File: src/rtl/gpio_debounce.sv
// Per-channel button conditioner: 2-flop synchronizer followed by a stability counter.
// Define GPIO_DEBOUNCE_EDGE_EN to get registered 1-cycle rise_o/fall_o pulses; otherwise they are tied to 0.
module gpio_debounce #(
  parameter int WIDTH           = 3,
  parameter int CNT_W           = 16,
  parameter int DEBOUNCE_CYCLES = 30000
) (
  input  logic             clk_i,
  input  logic             rst_ni,
  input  logic [WIDTH-1:0] btn_i,
  output logic [WIDTH-1:0] level_o,
  output logic [WIDTH-1:0] rise_o,
  output logic [WIDTH-1:0] fall_o
);

  if (DEBOUNCE_CYCLES < 1 || DEBOUNCE_CYCLES > (2 ** CNT_W) - 1) begin : g_bad_cfg
    $fatal(1, "gpio_debounce: DEBOUNCE_CYCLES out of range for CNT_W");
  end

  localparam logic [CNT_W-1:0] CntMax = CNT_W'(DEBOUNCE_CYCLES - 1);

  logic [WIDTH-1:0] sync1_q, sync2_q;
  logic [WIDTH-1:0] level_q, level_d;
  logic [CNT_W-1:0] cnt_q [WIDTH];
  logic [CNT_W-1:0] cnt_d [WIDTH];

  // Any cycle where the synchronized input matches the accepted level restarts the count.
  always_comb begin
    level_d = level_q;
    for (int i = 0; i < WIDTH; i++) begin
      cnt_d[i] = '0;
      if (sync2_q[i] != level_q[i]) begin
        if (cnt_q[i] == CntMax) begin
          level_d[i] = sync2_q[i];
        end else begin
          cnt_d[i] = cnt_q[i] + CNT_W'(1);
        end
      end
    end
  end

  always_ff @(posedge clk_i) begin
    if (!rst_ni) begin
      sync1_q <= '0;
      sync2_q <= '0;
      level_q <= '0;
      for (int i = 0; i < WIDTH; i++) begin
        cnt_q[i] <= '0;
      end
    end else begin
      sync1_q <= btn_i;
      sync2_q <= sync1_q;
      level_q <= level_d;
      for (int i = 0; i < WIDTH; i++) begin
        cnt_q[i] <= cnt_d[i];
      end
    end
  end

  assign level_o = level_q;

`ifdef GPIO_DEBOUNCE_EDGE_EN
  logic [WIDTH-1:0] rise_q, fall_q;

  // Pulses are registered on the same edge that moves level_q, so they align with level_o.
  always_ff @(posedge clk_i) begin
    if (!rst_ni) begin
      rise_q <= '0;
      fall_q <= '0;
    end else begin
      rise_q <= level_d & ~level_q;
      fall_q <= ~level_d & level_q;
    end
  end

  assign rise_o = rise_q;
  assign fall_o = fall_q;
`else
  assign rise_o = '0;
  assign fall_o = '0;
`endif

endmodule

File: config.mk
export PLATFORM = ihp-sg13g2
export DESIGN_NAME = gpio_debounce
export DESIGN_NICKNAME = d
export VERILOG_FILES = /design/src/rtl/gpio_debounce.sv
export SDC_FILE = /design/constraint.sdc
export NUM_CORES = 1
export LEC_CHECK = 0
export BUFFER_PORTS_ARGS = -buffer_cell sg13g2_buf_1
export CAP_MARGIN = 20
export CORE_MARGIN = 17
export CORE_UTILIZATION = 55
export CTS_BUF_LIST = sg13g2_buf_4 sg13g2_buf_8
export DETAILED_ROUTE_END_ITERATION = 8
export PLACE_DENSITY = 0.77
export SKIP_CTS_REPAIR_TIMING = 1
export SLEW_MARGIN = 25
export SYNTH_ARGS = -nofsm -noshare
export SYNTH_HDL_FRONTEND = slang
export SYNTH_SLANG_ARGS = --single-unit
File: constraint.sdc
create_clock -name clk_i -period 1.1 [get_ports clk_i]
set_input_delay 0.11 -clock clk_i [delete_from_list [all_inputs] [get_ports clk_i]]
set_output_delay 0.11 -clock clk_i [all_outputs]
set_load 0.05 [all_outputs]
======== Yosys cells after proc, flatten, opt, wreduce, memory -nomap -nowiden ========
Memories as Yosys holds them, arrays and structs flattened.
Cells that the tools add are included.
cells by class
  add/subtract/negate cells ............... 3
  equal/unequal tests ..................... 6
  mux-type cells .......................... 11
  bitwise operators ....................... 3
  reductions and logical operators ........ 3
operators with widths
  cell                                                                count
  16-bit two-way mux                                                  9
  16-bit by 1-bit adder with 16-bit output (second input constant)    3
  16-bit by 15-bit == test with 1-bit output (second input constant)  3
  2-bit AND reduction                                                 3
  1-bit inequality test                                               3
  1-bit OR                                                            3
  1-bit two-way mux                                                   2
word-level totals
  register bits after elaboration ......... 9
  memory bits (writable) .................. 48
  bits of input ports ..................... 5
  word-level logic and storage cells ...... 32
  memories kept ........................... 1
memory list
  memory  depth  bits a word  read ports  clocked after memory_dff  wr ports  RTL line  RTL
  cnt_q   3      16           3           0                         3         24        logic [CNT_W-1:0] cnt_q [WIDTH];

======== Longest topological paths before layout ========
Gate-level depths: netlist of the first run.
An unclocked memory read counts as a cell.
  depth after elaboration ................. 5
  gate-level depth with buffers ........... 6
  mapped depth without buffers ............ 4

======== Least setup slack after synthesis of the first run ========
OpenSTA, ideal clock, no wires.
  path type ............................... register -> register
  from .................................... memory cnt_q[0][0]
  to ...................................... memory cnt_q[0][15]
  library setup time ...................... 129 ps
  data arrival time ....................... 953 ps
  path slack .............................. 18 ps
  cell stages (with the launch flop) ...... 7
  path through ............................ dfrbpq_1 > nand4_1 > buf_2 > or4_1 > buf_2 > or3_2 > a21oi_1
RTL lines
  what             RTL line
  start, declared  24

==> results of run 1 <==
## final timing paths
path / depth (start not counted) / endpoint / slack, ps
max: 4 / cnt_q[0][15]$_SDFF_PP0_ / 40
min: 1 / sync2_q[2]$_SDFF_PN0_ / 270
max reg2reg: 4 / cnt_q[0][15]$_SDFF_PP0_ / 40
min reg2reg: 1 / sync2_q[2]$_SDFF_PN0_ / 270
## metal layers
metal   part of all wire, %  track usage (%)  vias up  wire length [um]
Metal5                    0                0        -                 0
Metal4                  3.1           0.1377        0               221
Metal3                   40            8.807       42              2854
Metal2                   57            16.80      895              4025
Metal1                    -                -     1173                 -
## cells by family (layout without fill, tap and decap cells)
| logic type | Yosys count | in the layout | synth area share (%) |
|---|---|---|---|
| other cells | 2 | 63 | 0.2861 |
| xor+xnor | 43 | 43 | 12.30 |
| simple gates | 141 | 141 | 25.18 |
| flops | 57 | 57 | 55.04 |
| mux | 2 | 2 | 0.7153 |
| compound gates | 15 | 15 | 2.754 |
| buf+inv | 26 | 87 | 3.720 |
## cell usage in the layout (no fill, tap or decap)
cell type,instances
or3_1,2
tielo,6
or2_1,3
nand4_1,11
nand2b_1,2
buf_8,16
buf_4,3
buf_2,9
o21ai_1,8
xor2_1,15
mux2_1,2
buf_1,36
nor3_1,8
xnor2_1,28
a21oi_1,6
nor4_1,7
and2_1,14
nand2_1,14
tiehi,57
dlygate4sd3_1,4
inv_1,19
and4_1,5
or4_1,2
nand3_1,14
a21o_1,1
or3_2,3
dfrbpq_2,2
dfrbpq_1,55
nor4_2,3
and3_1,3
nor2b_1,2
nor2_1,48
## through the flow
stage | setup slack, ps | std cells | instance area [um^2]
detailed placement | 16.20 | 373 | 5683
global route | -33.01 | 408 | 6296
finish | 40.10 | 408 | 6296
CTS | 6.965 | 397 | 6113
global placement | 31.42 | 373 | 5683
floorplan | 17.95 | 347 | 5516
## power by group
group	switching [mW]	internal, mW
clock network	0.594	1.11
logic	0.0636	0.0228
registers	0.00399	2.82
## sequential cells by signal (all words and copies together) (netlist names)
signal,flops
sync1_q,3
level_o,3
cnt_q,48
sync2_q,3
## critical path: stages, from the launching register on
cell and delay (ps):
dfrbpq_1 180, nand4_1 170, or4_1 310, or3_2 190, a21oi_1 80
## layout make-up
cell class | instances | area [um^2]
sequential | 57 | 2796
inverter | 12 | 65.32
clock inverter | 7 | 38.10
tie | 63 | 457.2
clock buffer | 17 | 391.9
fill | 386 | 2370
multi-input combinational | 201 | 2110
timing repair buffer | 51 | 437.3
==> results.py, run 1 <==
metrics = {
    "synth": {
        "synth_common_cells": "dfrbpq_1, nor2_1, xnor2_1",
        "yosysSeqAreaShare_pct": 55.04,
        "synth.distinct_cells": 28,
        "synth_ff_type": "dfrbpq_1",
        "yosysMostFrequentCell": "dfrbpq_1",
        "synth_seq_cells": 57,
        "netlist.area_leader.share_pct": 55.04,
        "avgSynthCellArea_um2": 17.74,
        "yosys.area.top_type": "dfrbpq_1",
        "synth_warnings": 2,
        "synth_cells": 286,
        "yosys-top-cells-area": "dfrbpq_1, xnor2_1, nor2_1",
        "synth_area_mm2": 0.005073,
    },
    "floorplanning": {
        "io_pins": 14,
        "rows": 24,
        "initial_utilization_pct": 58.54,
        "die_h_um": 130.0,
        "nWellTaps": 0,
        "dieWidth_um": 130.0,
        "core_mm2": 0.008666,
        "dieArea_mm2": 0.01691,
    },
    "placed_design": {
        "io_buffers": 7,
        "hpwl_um": 5111,
        "gp_congestion": 0.4732,
    },
    "timing": {
        "drv_slew": 0,
        "fin_setup_tns_ps": 0,
        "timing.fmax_mhz": 943.5,
        "drv_fanout": 1,
        "setup_viol": 0,
        "worstMarginPinSlew_ps": 229.8,
        "skew_ps": 3.190,
        "period_needed_ps": 1060,
        "worst_hold_slack_ps": 265.3,
        "hold_viol": 0,
        "slew_headroom_pct": 90.83,
        "period_share_pct": 96.35,
    },
    "grt": {
        "grt_max_degree": 17,
        "antenna_found_initial": 0,
        "grt.total_usage_pct": 6.168,
        "grt_pass1_vias": 2080,
        "overflow": 0,
        "grt_first_pass_wirelength_um": 11570,
    },
    "power": {
        "power_density_mw_per_mm2": 732.8,
        "vdd_drop_max_uv": 3884,
        "power_leakage_nw": 178.2,
        "p_total_mw": 4.614,
    },
    "critical_path": {
        "required_ps": 1300,
        "crit_fanout": 7,
        "cp-startpoint": "cnt_q[0][10]$_SDFF_PP0_",
        "worst_setup_path_end_kind": "flip-flop",
        "path_class": "reg -> reg",
        "rr_startpoint": "cnt_q[0][10]$_SDFF_PP0_",
        "setup.worst_path.start_class": "flip-flop",
        "critPathArrivalTime_ps": 1260,
    },
    "final_layout": {
        "nets": 408,
        "post-route-util_pct": 72.65,
        "syn2layout_area_growth_pct": 24.11,
        "n_antenna_cell": 0,
        "layout-drive-gt1-share_pct": 8.824,
    },
    "cts": {
        "cts_buffer_depth": 2,
        "h-tree-depth": 4,
        "cts_tree": "built",
        "numCtsBuffers": 17,
        "clk_pin_slew_ps": 30,
        "insertion_delay_ps": 330,
        "clockRootBuffer": "buf_4",
        "clock_sinks": 57,
    },
    "flow_run": {
        "maxCapViolations": 0,
    },
    "detailed_routing": {
        "initialDrtViolationCount": 129,
        "drc_errors": 0,
        "viasPerCell": 5.172,
        "drt_first_pass_iters": 4,
        "ant_nets": 0,
        "wl_per_cell_um": 17.40,
        "routed_wl_um": 7101,
        "route.vias.total": 2110,
    },
    "status": {
        "violations": "max-fanout violations",
        "status": "finished, violations left",
    },
    "min_path": {
        "hold_start": "sync1_q[2]$_SDFF_PN0_",
        "min_path_type": "reg -> reg",
    },
}
(Power assumes the default switching activity.)
==> inputs of run 2 (changes only) <==
--- a/config.mk
+++ b/config.mk
@@ -8,10 +8,11 @@
 export BUFFER_PORTS_ARGS = -buffer_cell sg13g2_buf_1
 export CAP_MARGIN = 20
 export CORE_MARGIN = 17
-export CORE_UTILIZATION = 55
+export CORE_UTILIZATION = 60
 export CTS_BUF_LIST = sg13g2_buf_4 sg13g2_buf_8
 export DETAILED_ROUTE_END_ITERATION = 8
-export PLACE_DENSITY = 0.77
+export PLACE_DENSITY = 0.79
+export SETUP_SLACK_MARGIN = 0.4
 export SKIP_CTS_REPAIR_TIMING = 1
 export SLEW_MARGIN = 25
 export SYNTH_ARGS = -nofsm -noshare
==> constraint.sdc (replaced) <==
create_clock -name clk_i -period 1 [get_ports clk_i]
set_input_delay 0.1 -clock clk_i [delete_from_list [all_inputs] [get_ports clk_i]]
set_output_delay 0.1 -clock clk_i [all_outputs]
set_load 0.05 [all_outputs]
==> run 2 against run 1 <==
Critical path type unchanged. Largest cell class unchanged. Critical endpoint is now level_o[0]$_SDFFE_PN0P_. Combinational power increased by 19%. Final cell count up 8.8%. The run ends with max-fanout violations, negative setup slack unresolved. Clock power up 15%.
==> results.py, run 2 (synthesis gave the netlist of run 1 again) <==
metrics = {
    "status": {
        "status": "finished, violations left",
        "violations": "max-fanout violations, negative setup slack",
    },
    "cts": {
        "numCtsBuffers": 17,
        "insertion_delay_ps": 340,
        "clockRootBuffer": "buf_4",
        "clk_pin_slew_ps": 30,
        "clock_sinks": 57,
        "cts_tree": "built",
        "h-tree-depth": 4,
        "cts_buffer_depth": 2,
    },
    "critical_path": {
        "crit_fanout": 4,
        "required_ps": 1200,
        "setup.worst_path.start_class": "flip-flop",
        "worst_path_largest_cell_delay_ps": 230,
        "critPathArrivalTime_ps": 1270,
        "cpLargestDelayFamily": "simple AND/OR/NAND/NOR gates",
        "worst_setup_path_end_kind": "flip-flop",
        "path_cells": "nand3_1 > or4_1 > buf_1 > or3_2 > a21oi_1",
        "slowest_stage": "or4_1",
        "crit_buf_inv": 1,
        "path_class": "reg -> reg",
    },
    "timing": {
        "rsz0062_at_grt": "true",
        "drv_slew": 0,
        "drv_fanout": 1,
        "period_needed_ps": 1073,
        "setup_viol": 28,
        "fin_setup_tns_ps": -1174,
        "setup_ws_ps": -72.58,
        "timing.fmax_mhz": 932.3,
        "period_share_pct": 107.3,
        "skew_ps": 7.071,
        "worstMarginPinSlew_ps": 218.4,
        "slew_headroom_pct": 91.29,
        "hold_viol": 0,
    },
    "placed_design": {
        "gp_congestion": 0.4724,
        "place_ws_ps": -54.58,
        "io_buffers": 7,
        "postPlaceCellArea_mm2": 0.005871,
        "hpwl_um": 5380,
    },
    "grt": {
        "antenna_found_initial": 0,
        "grt_first_pass_wirelength_um": 12530,
        "grt.total_usage_pct": 7.215,
        "grt_pass1_vias": 2217,
        "grt_max_degree": 17,
        "overflow": 0,
    },
    "final_layout": {
        "seq_area_mm2": 0.002845,
        "largest_reg_flops": 48,
        "final_common_cell": "tiehi",
        "fill_cells": 273,
        "mostFrequentLayoutCells": "tiehi, buf_1, nor2_1",
        "post-route-util_pct": 85.61,
        "n_antenna_cell": 0,
        "nets": 436,
        "layout-drive-gt1-share_pct": 21.85,
        "regMostFlops": "cnt_q",
        "stdcell_area_mm2": 0.006788,
        "syn2layout_area_growth_pct": 33.80,
        "multiInputGateArea_mm2": 0.002217,
    },
    "detailed_routing": {
        "route.metal4.wl_um": 299,
        "routed_wl_um": 8530,
        "metal2_length_um": 5060,
        "initialDrtViolationCount": 139,
        "ant_nets": 0,
        "drc_errors": 0,
        "drt_first_pass_iters": 4,
        "wl_per_cell_um": 19.21,
        "route.vias.total": 2305,
        "viasPerCell": 5.191,
        "dr_wl_metal3_um": 3169,
    },
    "floorplanning": {
        "initial_utilization_pct": 63.98,
        "dieArea_mm2": 0.01586,
        "dieWidth_um": 126.0,
        "die_h_um": 126.0,
        "core_mm2": 0.007929,
        "rows": 23,
        "io_pins": 14,
        "nWellTaps": 0,
    },
    "power": {
        "vdd_drop_max_uv": 9546,
        "power_leakage_nw": 117.3,
        "power_density_mw_per_mm2": 764.1,
        "p_total_mw": 5.186,
    },
    "flow_run": {
        "maxCapViolations": 0,
    },
    "min_path": {
        "min_path_type": "in -> reg",
    },
}
-- run 2: cell count changes in the layout (fill, tap and decap cells not counted), sizes merged --
cell,previous run,this run
buf,64,92
inv,19,27
-- run 2: area by class of cell --
type	count	share of cell area (%)
Sequential cell	57	41.91
Tie cell	63	6.736
Timing Repair Buffer	79	10.75
Inverter	12	0.9623
Multi-Input combinational cell	201	32.67
Clock inverter	15	1.203
Clock buffer	17	5.774
-- run 2: routing by layer --
metal / track usage, % / share of wire, %
Metal4: 0 / 3.5
Metal2: 19.96 / 59
Metal5: 0 / 0
Metal3: 10.13 / 37
-- run 2: per-stage QoR --
step | instances | hold slack [ps]
final | 444 | 86.69
after global routing | 444 | 77.21
after CTS | 421 | -94.40
after detailed placement | 389 | 253.9
after global placement | 389 | 250.1
after floorplan | 347 | 191.3
-- run 2: power breakdown --
| part | internal (mW) | switching, mW |
|---|---|---|
| clock network | 1.25 | 0.725 |
| logic | 0.0277 | 0.0748 |
| registers | 3.10 | 0.00506 |
| total | 4.38 | 0.805 |
-- run 2: path summary, 6_finish.rpt --
| path | end | startpoint | cells after the start | slack, ps |
|---|---|---|---|---|
| worst min register to register | sync2_q[1]$_SDFF_PN0_ | sync1_q[1]$_SDFF_PN0_ | 1 | 260 |
| worst min-delay path | cnt_q[0][35]$_SDFF_PP0_ | rst_ni | 4 | 90 |
| worst max register to register | level_o[0]$_SDFFE_PN0P_ | cnt_q[0][12]$_SDFF_PP0_ | 5 | -70 |
| worst max-delay path | level_o[0]$_SDFFE_PN0P_ | cnt_q[0][12]$_SDFF_PP0_ | 5 | -70 |
-- run 2: worst reg2reg max path, stage by stage, from the launching register on --
cell and delay (ps):
dfrbpq_2 200, nand3_1 130, or4_1 230, buf_1 100, or3_2 190, a21oi_1 90
